--- src/rtl/regfile_wb_arbiter.sv ---
// Write-back arbiter: two requester FIFOs drained round-robin into the register file write port.
// Optional combinational forwarding lookup is enabled by defining WB_FORWARD_EN.
module regfile_wb_arbiter #(
  parameter int DEPTH = 2,
  parameter int AW    = 5,
  parameter int DW    = 32
) (
  input  logic          clk,
  input  logic          reset,
  input  logic          a_valid,
  output logic          a_ready,
  input  logic [AW-1:0] a_reg,
  input  logic [DW-1:0] a_data,
  input  logic          b_valid,
  output logic          b_ready,
  input  logic [AW-1:0] b_reg,
  input  logic [DW-1:0] b_data,
  output logic          regWrite,
  output logic [AW-1:0] write_reg,
  output logic [DW-1:0] write_data,
  output logic          busy
`ifdef WB_FORWARD_EN
  ,
  input  logic [AW-1:0] fwd_reg,
  output logic          fwd_hit,
  output logic [DW-1:0] fwd_data
`endif
);

  localparam int PW = $clog2(DEPTH);
  localparam int CW = PW + 1;

  // Index 0 is requester A, index 1 is requester B.
  logic [AW-1:0] reg_mem  [2][DEPTH];
  logic [DW-1:0] data_mem [2][DEPTH];
  logic [PW-1:0] wr_ptr   [2];
  logic [PW-1:0] rd_ptr   [2];
  logic [CW-1:0] count    [2];
  logic [AW-1:0] in_reg   [2];
  logic [DW-1:0] in_data  [2];

  logic [1:0]    in_valid;
  logic [1:0]    ready;
  logic [1:0]    not_empty;
  logic [1:0]    push;
  logic [1:0]    pop;
  logic          contested;
  logic          pref_b;
  logic          sel;
  logic [AW-1:0] pop_reg;
  logic [DW-1:0] pop_data;

  // NOTE: every signal written in always_comb gets a value on every path, so no latch is inferred.
  always_comb begin
    in_valid   = {b_valid, a_valid};
    in_reg[0]  = a_reg;
    in_reg[1]  = b_reg;
    in_data[0] = a_data;
    in_data[1] = b_data;
    for (int g = 0; g < 2; g++) begin
      ready[g]     = (count[g] != CW'(DEPTH));
      not_empty[g] = (count[g] != '0);
      push[g]      = in_valid[g] & ready[g];
    end
    contested = &not_empty;
    pop[0]    = not_empty[0] & (~not_empty[1] | ~pref_b);
    pop[1]    = not_empty[1] & (~not_empty[0] |  pref_b);
    sel       = pop[1];
    pop_reg   = reg_mem[sel][rd_ptr[sel]];
    pop_data  = data_mem[sel][rd_ptr[sel]];
  end

  assign a_ready = ready[0];
  assign b_ready = ready[1];
  assign busy    = (|not_empty) | regWrite;

  // NOTE: sequential state uses non-blocking assignments so all registers update from pre-edge values.
  always_ff @(posedge clk) begin
    if (reset) begin
      for (int g = 0; g < 2; g++) begin
        wr_ptr[g] <= '0;
        rd_ptr[g] <= '0;
        count[g]  <= '0;
      end
    end else begin
      for (int g = 0; g < 2; g++) begin
        if (push[g]) wr_ptr[g] <= wr_ptr[g] + PW'(1);
        if (pop[g])  rd_ptr[g] <= rd_ptr[g] + PW'(1);
        count[g] <= count[g] + CW'(push[g]) - CW'(pop[g]);
      end
    end
  end

  // NOTE: storage is deliberately not reset; the counts alone decide which entries are valid.
  always_ff @(posedge clk) begin
    for (int g = 0; g < 2; g++) begin
      if (push[g]) begin
        reg_mem[g][wr_ptr[g]]  <= in_reg[g];
        data_mem[g][wr_ptr[g]] <= in_data[g];
      end
    end
  end

  // Register-0 entries are still popped and loaded, only the write enable is suppressed.
  always_ff @(posedge clk) begin
    if (reset) begin
      regWrite   <= 1'b0;
      write_reg  <= '0;
      write_data <= '0;
      pref_b     <= 1'b0;
    end else begin
      if (|pop) begin
        write_reg  <= pop_reg;
        write_data <= pop_data;
        regWrite   <= (pop_reg != '0);
      end else begin
        regWrite   <= 1'b0;
      end
      if (contested) pref_b <= ~pref_b;
    end
  end

`ifdef WB_FORWARD_EN
  logic [1:0]    hit;
  logic [DW-1:0] hit_data [2];
  logic [PW-1:0] idx;

  // Scan oldest to newest so the last match left standing is the newest entry.
  always_comb begin
    idx      = '0;
    fwd_hit  = 1'b0;
    fwd_data = '0;
    for (int g = 0; g < 2; g++) begin
      hit[g]      = 1'b0;
      hit_data[g] = '0;
      for (int k = 0; k < DEPTH; k++) begin
        idx = rd_ptr[g] + PW'(k);
        if ((CW'(k) < count[g]) && (reg_mem[g][idx] == fwd_reg)) begin
          hit[g]      = 1'b1;
          hit_data[g] = data_mem[g][idx];
        end
      end
    end
    if (fwd_reg != '0) begin
      if (hit[0]) begin
        fwd_hit  = 1'b1;
        fwd_data = hit_data[0];
      end else if (hit[1]) begin
        fwd_hit  = 1'b1;
        fwd_data = hit_data[1];
      end else if (regWrite && (write_reg == fwd_reg)) begin
        fwd_hit  = 1'b1;
        fwd_data = write_data;
      end
    end
  end
`endif

endmodule

--- config.mk ---
export PLATFORM = asap7
export DESIGN_NAME = regfile_wb_arbiter
export DESIGN_NICKNAME = d
export VERILOG_FILES = /design/src/rtl/regfile_wb_arbiter.sv
export SDC_FILE = /design/constraint.sdc
export NUM_CORES = 1
export LEC_CHECK = 0
export ABC_AREA = 1
export BUFFER_PORTS_ARGS = -buffer_cell BUFx2_ASAP7_75t_R
export CORE_ASPECT_RATIO = 2
export CORE_MARGIN = 1
export CORE_UTILIZATION = 63
export CORNER = WC
export DETAILED_ROUTE_END_ITERATION = 10
export GPL_ROUTABILITY_DRIVEN = 0
export HOLD_SLACK_MARGIN = 15.0
export PLACE_DENSITY = 0.87
export REMOVE_ABC_BUFFERS = 1
export SETUP_SLACK_MARGIN = 30.0
export SYNTH_ARGS = -nofsm -noshare
export SYNTH_HDL_FRONTEND = slang
export SYNTH_SLANG_ARGS = --single-unit
--- constraint.sdc ---
# times in ps, capacitances in fF
create_clock -name clk -period 890 [get_ports clk]
set_input_delay 89 -clock clk [delete_from_list [all_inputs] [get_ports clk]]
set_output_delay 89 -clock clk [all_outputs]
set_load 5 [all_outputs]
==> results of run 1 <==
layer usage:
metal / share of wire, % / track usage (%) / up-vias
M1: - / - / 3518
M2: 35 / 20.8 / 4568
M3: 53 / 22.6 / 358
M4: 7.5 / 2.81 / 77
M5: 4.2 / 4.12 / 0
M6: 0 / 0 / 0
M7: 0 / 0 / -
where the power goes:
| group | internal [mW] | leakage, nW | switching (mW) |
|---|---|---|---|
| registers | 0.261 | 591 | 0.0212 |
| logic | 0.0703 | 948 | 0.0838 |
| clock network | 0.0862 | 98.4 | 0.0667 |
cell families (layout without fill, tap and decap cells):
logic type / after synthesis / in the layout
AOI/OAI and AO/OA: 319 / 319
buffers and inverters: 228 / 364
and+or+nand+nor: 297 / 297
DFF: 195 / 195
synth_stat cells:
cell type and number:
NAND3x1 2, OAI21x1 52, OR2x2 2, AND2x2 6
NOR2x2 1, OAI22x1 32, BUFx3 13, INVx2 3
AND3x1 10, AOI211x1 1, NOR2x1 147, NAND2x1 122
AO21x1 114, BUFx4f 3, OA21x2 81, BUFx2 46
AOI21x1 36, OA211x2 3, BUFx6f 3, INVx1 160
DFFHQNx1 195, OR3x1 3, NAND2x2 3, NOR3x1 1
repair_timing:
item	in CTS	in global routing
resized for setup	0	0
hold buffers	39	0
endpoints found under the hold margin	74	0
worst max path at each step:
| stage | end | cells after the start | from | slack (ps) |
|---|---|---|---|---|
| after floorplan | regWrite | 8 | count[0][2] | 8 |
| after global placement | regWrite | 9 | count[0][2] | 271 |
| after detailed placement | regWrite | 9 | count[0][2] | 261 |
| after CTS | regWrite | 9 | count[0][2] | 256 |
| after global routing | write_data[22] | 9 | count[0][2] | 225 |
| final | regWrite | 9 | count[0][2] | 253 |
placed cells by master (no fill, tap or decap):
master and instances:
DFFHQNx1 195, BUFx2 165, INVx1 160, NOR2x1 147, NAND2x1 122, AO21x1 113
OA21x2 81, OAI21x1 52, AOI21x1 36, OAI22x1 32, BUFx10 19, AND3x1 10
AND2x2 6, BUFx4f 6, BUFx5 4, INVx2 3, NAND2x2 3, OR3x1 3
OA211x2 3, BUFx6f 3, OR2x2 2, NAND3x1 2, BUFx3 2, AOI211x1 1
NOR2x2 1, AO21x2 1, NOR3x1 1, BUFx4 1, INVx3 1
final cells by class:
cell class	instances	area (um2)	share of cell area (%)
multi-input cells	616	60.1	41.1
flip-flops and latches	195	56.9	38.9
repair buffers	170	12.8	8.76
inverters	163	7.17	4.90
clock buffers	30	4.97	3.40
well taps	148	4.32	2.95
clock inverters	1	0.0729	0.0498
worst max-delay path, delay by kind of cell, from the launching register on:
kind            cells  cell delay (ps)
flops               1              100
compound gates      3               59
simple gates        4              281
buf+inv             2              159
==> flow_metrics.tcl, run 1 <==
set metrics [dict create \
    status "finished clean" \
    min_period_over_period_pct 71.6 \
    maxSlewViolCount 0 \
    cp_max_fo 29 \
    drt-m2-wl_um 783 \
    ant_nets 0 \
    die_w_um 12.1 \
    layout-drive-gt1-share_pct 25.6 \
    htree_levels 4 \
    r2r_end "regWrite" \
    grtUsageTotal_pct 10.4 \
    powerDensity_mw_per_mm2 4040 \
    n_fill_cell 1064 \
    wirelength_mm 2.24 \
    final_hold_viol_count 0 \
    dp_slack_ps 261 \
    finalSetupViolations 0 \
    core_area_um2 202 \
    yosys.area_share.simple_pct 20.4 \
    slowest_stage "NAND2x2" \
    vias_per_cell 6.44 \
    largest_reg_flops 128 \
    synth_xor_area_share_pct 0 \
    p_total_uw 591 \
    via_count 8521 \
    slew_headroom_pct 19.7 \
    final.setup.worst_slack_ps 253 \
    synthAdderAreaFrac_pct 0 \
    whs_path_depth 4 \
    worstPathArrival_ps 735 \
    hold_start "reset" \
    r2r_slack_ps 253 \
    drt_iter0_drc 124 \
    finalSetupTns_ps 0 \
    crit_chain "AND2x2 > INVx2 > NAND2x2 > BUFx5 > AND2x2 > OAI21x1 > OAI21x1 > NOR2x1 > AOI21x1" \
    rr_startpoint "count[0][2]" \
    finalCriticalPeriod_ps 637 \
    drv_cap 0 \
    clock_skew_ps 7.55 \
    cpPeakStageDelay_ps 122 \
    syn2layout_area_growth_pct 13.1 \
    port_buffers 118 \
    peakVddDrop_mv 2.68 \
    grt_pass1_vias 8171 \
    grt_setup_unrepaired "false" \
    synth_comb_area_leader "compound AO/OA/AOI/OAI gates" \
    clockBufferDepth 2 \
    place_hpwl_mm 1.53 \
    synth_compound_area_share_pct 26.0 \
    p_leak_nw 1640 \
    yosys_register_bits 195 \
    grt_max_degree 76 \
    startpoint_type "flip-flop" \
    crit_required_ps 987 \
    whs_ps 24.1 \
    syn-instance-count 1039 \
    grt-ovfl-total 0 \
    drtPass1Iterations 4 \
    rows 74 \
    root_buffer "BUFx4" \
    yosysWarnings 1 \
    numCtsBuffers 17 \
    fmax_mhz 1570 \
    yosysTopAreaCell "DFFHQNx1" \
    wl_m3_mm 1.19 \
    die_h_um 22.3 \
    cts_tree "done" \
    grt_pass1_wl_mm 3.69 \
    dp_cells 1253 \
    finalNetCount 1241 \
    path_class "reg -> reg" \
    start_util_pct 64.2 \
    wl_m4_um 168 \
    yosys-top-cells-area "DFFHQNx1 44%, NOR2x1 9.9%, NAND2x1 8.2%" \
    path_clk_slew_ps 25 \
    remaining_drc_errors 0 \
    cts_setup_buffers 0 \
    worstMarginPinSlew_ps 257 \
    final_core_util_pct 72.5 \
    place_area_um2 138 \
    yosys.area.top_type_share_pct 43.9 \
    wl_per_cell_um 1.69 \
    diodes 0 \
    syn_avg_cell_area_um2 0.125 \
    ys_types 24 \
    crit_path_end_kind "flip-flop" \
    clk_latency_ps 126 \
    cts_num_sinks 195 \
    hp-class "in -> reg" \
    syn_area_um2 129 \
    reg2reg_depth 9 \
    num_io_pins 119 \
    die-area_um2 270 \
    synth.yosys.seq_area_share_pct 43.9 \
    finalInstanceArea_um2 146 \
    holdPathEnd "rd_ptr[1]" \
    final_cells 1323 \
]
(Power assumes the default switching activity.)
==> run 2: changes to the inputs <==
Settings changed: ABC_AREA 1 to 0, CORE_UTILIZATION 63 to 53, PLACE_DENSITY 0.87 to 0.78.
Clock period 890 ps to 570 ps, I/O delays scaled along.
==> run 2 against run 1 <==
  * Register-to-register slack lost 150 ps
  * Via count grew 2.4%
  * Clock skew grew 2.9 ps
  * Design area grew 5.7%
  * Global-route usage shrank 1.0 points
  * Area after synthesis grew 0.98%
==> flow_metrics.tcl, run 2 <==
set metrics [dict create \
    core_area_um2 242 \
    cpPeakStageDelay_ps 111 \
    final_cell_mix "278 x BUFx2, 263 x AO21x1, 226 x NOR2x1, 193 x DFFHQNx1, 117 x INVx1" \
    clockBufferDepth 2 \
    syn_area_um2 131 \
    final_common_cell "BUFx2" \
    final_cells 1439 \
    p_int_uw 767 \
    grt_pass1_wl_mm 3.82 \
    drv_cap 0 \
    vias_per_cell 6.06 \
    clkPwrFrac_pct 31.6 \
    holdPathEnd "reg_mem[1][5]" \
    slowest_stage "DFFHQNx1" \
    via_count 8722 \
    crit_required_ps 513 \
    p_leak_nw 1780 \
    r2r_slack_ps 98 \
    final_hold_viol_count 0 \
    wirelength_mm 2.36 \
    grt_pass1_vias 8605 \
    hp-class "in -> reg" \
    largest_reg_flops 128 \
    slew_headroom_pct 29.3 \
    cts_num_sinks 195 \
    cts_resized 0 \
    die-area_um2 317 \
    synthMostInstantiatedCell "AO21x1" \
    status "finished clean" \
    grt-ovfl-total 0 \
    synth-main-ff-cell "DFFHQNx1" \
    place_area_um2 136 \
    ant_nets 0 \
    layout.area.seq_um2 56.9 \
    clock_skew_ps 10.4 \
    yosysTopAreaCell "DFFHQNx1" \
    power_frac_seq_pct 43.7 \
    numCtsBuffers 17 \
    path_clk_slew_ps 20 \
    grt_setup_unrepaired "false" \
    finalNetCount 1343 \
    grtUsageTotal_pct 9.35 \
    maxSlewViolCount 0 \
    drt_iter0_drc 121 \
    yosys_register_bits 195 \
    combPwrFrac_pct 24.7 \
    htree_levels 4 \
    postSynth.asyncResetShare_pct 0 \
    synth.yosys.seq_area_share_pct 43.5 \
    wl_per_cell_um 1.64 \
    hold_start "b_reg[0]" \
    peakVddDrop_mv 4.28 \
    netlist_top_cells_count "263 x AO21x1, 226 x NOR2x1, 195 x DFFHQNx1, 118 x INVx1, 50 x BUFx2" \
    worstPathArrival_ps 437 \
    cts_tree "done" \
    diodes 0 \
    ys_types 28 \
    n_fill_cell 1312 \
    reg2reg_depth 6 \
    yosysWarnings 1 \
    place_hpwl_mm 1.58 \
    port_buffers 118 \
    crit_chain "AND2x4 > AND3x4 > NAND2x1 > BUFx2" \
    num_io_pins 119 \
    die_w_um 13.1 \
    yosys.area.top_type_share_pct 43.5 \
    multi_input_area_um2 58.6 \
    syn_avg_cell_area_um2 0.123 \
    clk_latency_ps 117 \
    finalCriticalPeriod_ps 494 \
    layout-drive-gt1-share_pct 33.0 \
    power_switching_uw 289 \
    p_sw_share_pct 27.3 \
    syn-instance-count 1063 \
    rows 81 \
    grt_max_degree 60 \
    startpoint_type "flip-flop" \
    fmax_mhz 2020 \
    worstMarginPinSlew_ps 226 \
    finalSetupViolations 0 \
    start_util_pct 54.0 \
    cp_max_fo 21 \
    whs_path_depth 4 \
    r2r_end "write_data[19]" \
    path_class "reg -> out" \
    crit_path_end_kind "primary output" \
    whs_ps 27.8 \
    remaining_drc_errors 0 \
    yosys-top-cells-area "DFFHQNx1 44%, AO21x1 18%, NOR2x1 15%" \
    min_period_over_period_pct 86.7 \
    drtPass1Iterations 4 \
    powerDensity_mw_per_mm2 6830 \
    rr_startpoint "count[0][1]" \
    syn2layout_area_growth_pct 18.4 \
    final_core_util_pct 63.9 \
    root_buffer "BUFx8" \
    die_h_um 24.2 \
    finalInstanceArea_um2 155 \
    dp_cells 1254 \
]
[run 2: changes by cell type after synthesis, moves of 5 or more]
| cell | before | now |
|---|---|---|
| OAI21x1 | 52 | 1 |
| AO21x1 | 114 | 263 |
| AOI21x1 | 36 | 4 |
| OAI22x1 | 32 | 0 |
| INVx1 | 160 | 118 |
| OA21x2 | 81 | 6 |
| NOR2x1 | 147 | 226 |
| BUFx6f | 3 | 22 |
| NAND2x1 | 122 | 41 |
| BUFx3 | 13 | 33 |
| AND2x4 | 0 | 7 |
| AND3x1 | 10 | 5 |
| AND2x2 | 6 | 36 |
| OA211x2 | 3 | 38 |
[run 2: metrics by stage]
stage	TNS [ps]	power, mW	setup slack, ps
global route	0	1.09	60.8
finish	0	1.06	75.9
global placement	0	0.715	114
CTS	0	1.06	47.5
detailed placement	0	0.718	107
floorplan	-29395	0.681	-190
[run 2: timing repair]
item / in CTS / in global routing
setup buffers: 0 / 0
hold buffers: 152 / 1
setup endpoints to repair: 0 / 1
endpoints found under the hold margin: 153 / 1
[run 2: layout make-up]
class	instances	share of cell area, %
repair buffers	290	14.0
clock buffers	26	4.64
flip-flops and latches	195	36.8
inverters	119	3.38
well taps	162	3.05
multi-input cells	642	37.9
clock inverters	5	0.236
[run 2: critical path, delay by kind of cell (launching register included)]
kind                   cells  cell delay [ps]
buffers and inverters      1               46
DFF                        1              111
and+or+nand+nor            3              158
[run 2: layer usage]
layer  GRT usage [%]  up-vias  routed length [um]  part of all wire (%)
M6                 0        0                   1                 0.042
M1                 -     3747                   -                     -
M7                 0        -                   0                     0
M5              3.31        4                  93                   3.9
M4              3.13       84                 168                   7.1
M3              20.5      340                1250                    53
M2              18.4     4547                 842                    36
[run 2: worst max-delay path by stage]
stage	from	to	slack, ps
2_1_floorplan	count[0][1]	wr_ptr[0][0]	-190
3_3_place_gp	count[0][1]	write_data[6]	114
3_5_place_dp	count[0][1]	write_data[6]	107
4_1_cts	count[0][2]	busy	48
5_1_grt	count[0][2]	busy	61
6_report	count[0][2]	busy	76
[run 2: cells by family after synthesis]
family                    Yosys count  synth area share (%)
buffers and inverters             227                  11.8
xor gates and xnor gates            3                 0.368
DFF                               195                  43.5
and+or+nand+nor                   323                  22.2
AOI/OAI and AO/OA                 315                  22.2
[run 2: power by group through the flow]
| stage | clock network, mW | logic [mW] | registers, mW |
|---|---|---|---|
| 3_5_place_dp | 0 | 0.247 | 0.471 |
| 6_report | 0.334 | 0.261 | 0.462 |
| 3_3_place_gp | 0 | 0.245 | 0.470 |
| 5_1_grt | 0.347 | 0.276 | 0.466 |
| 2_1_floorplan | 0 | 0.209 | 0.472 |
| 4_1_cts | 0.337 | 0.261 | 0.463 |
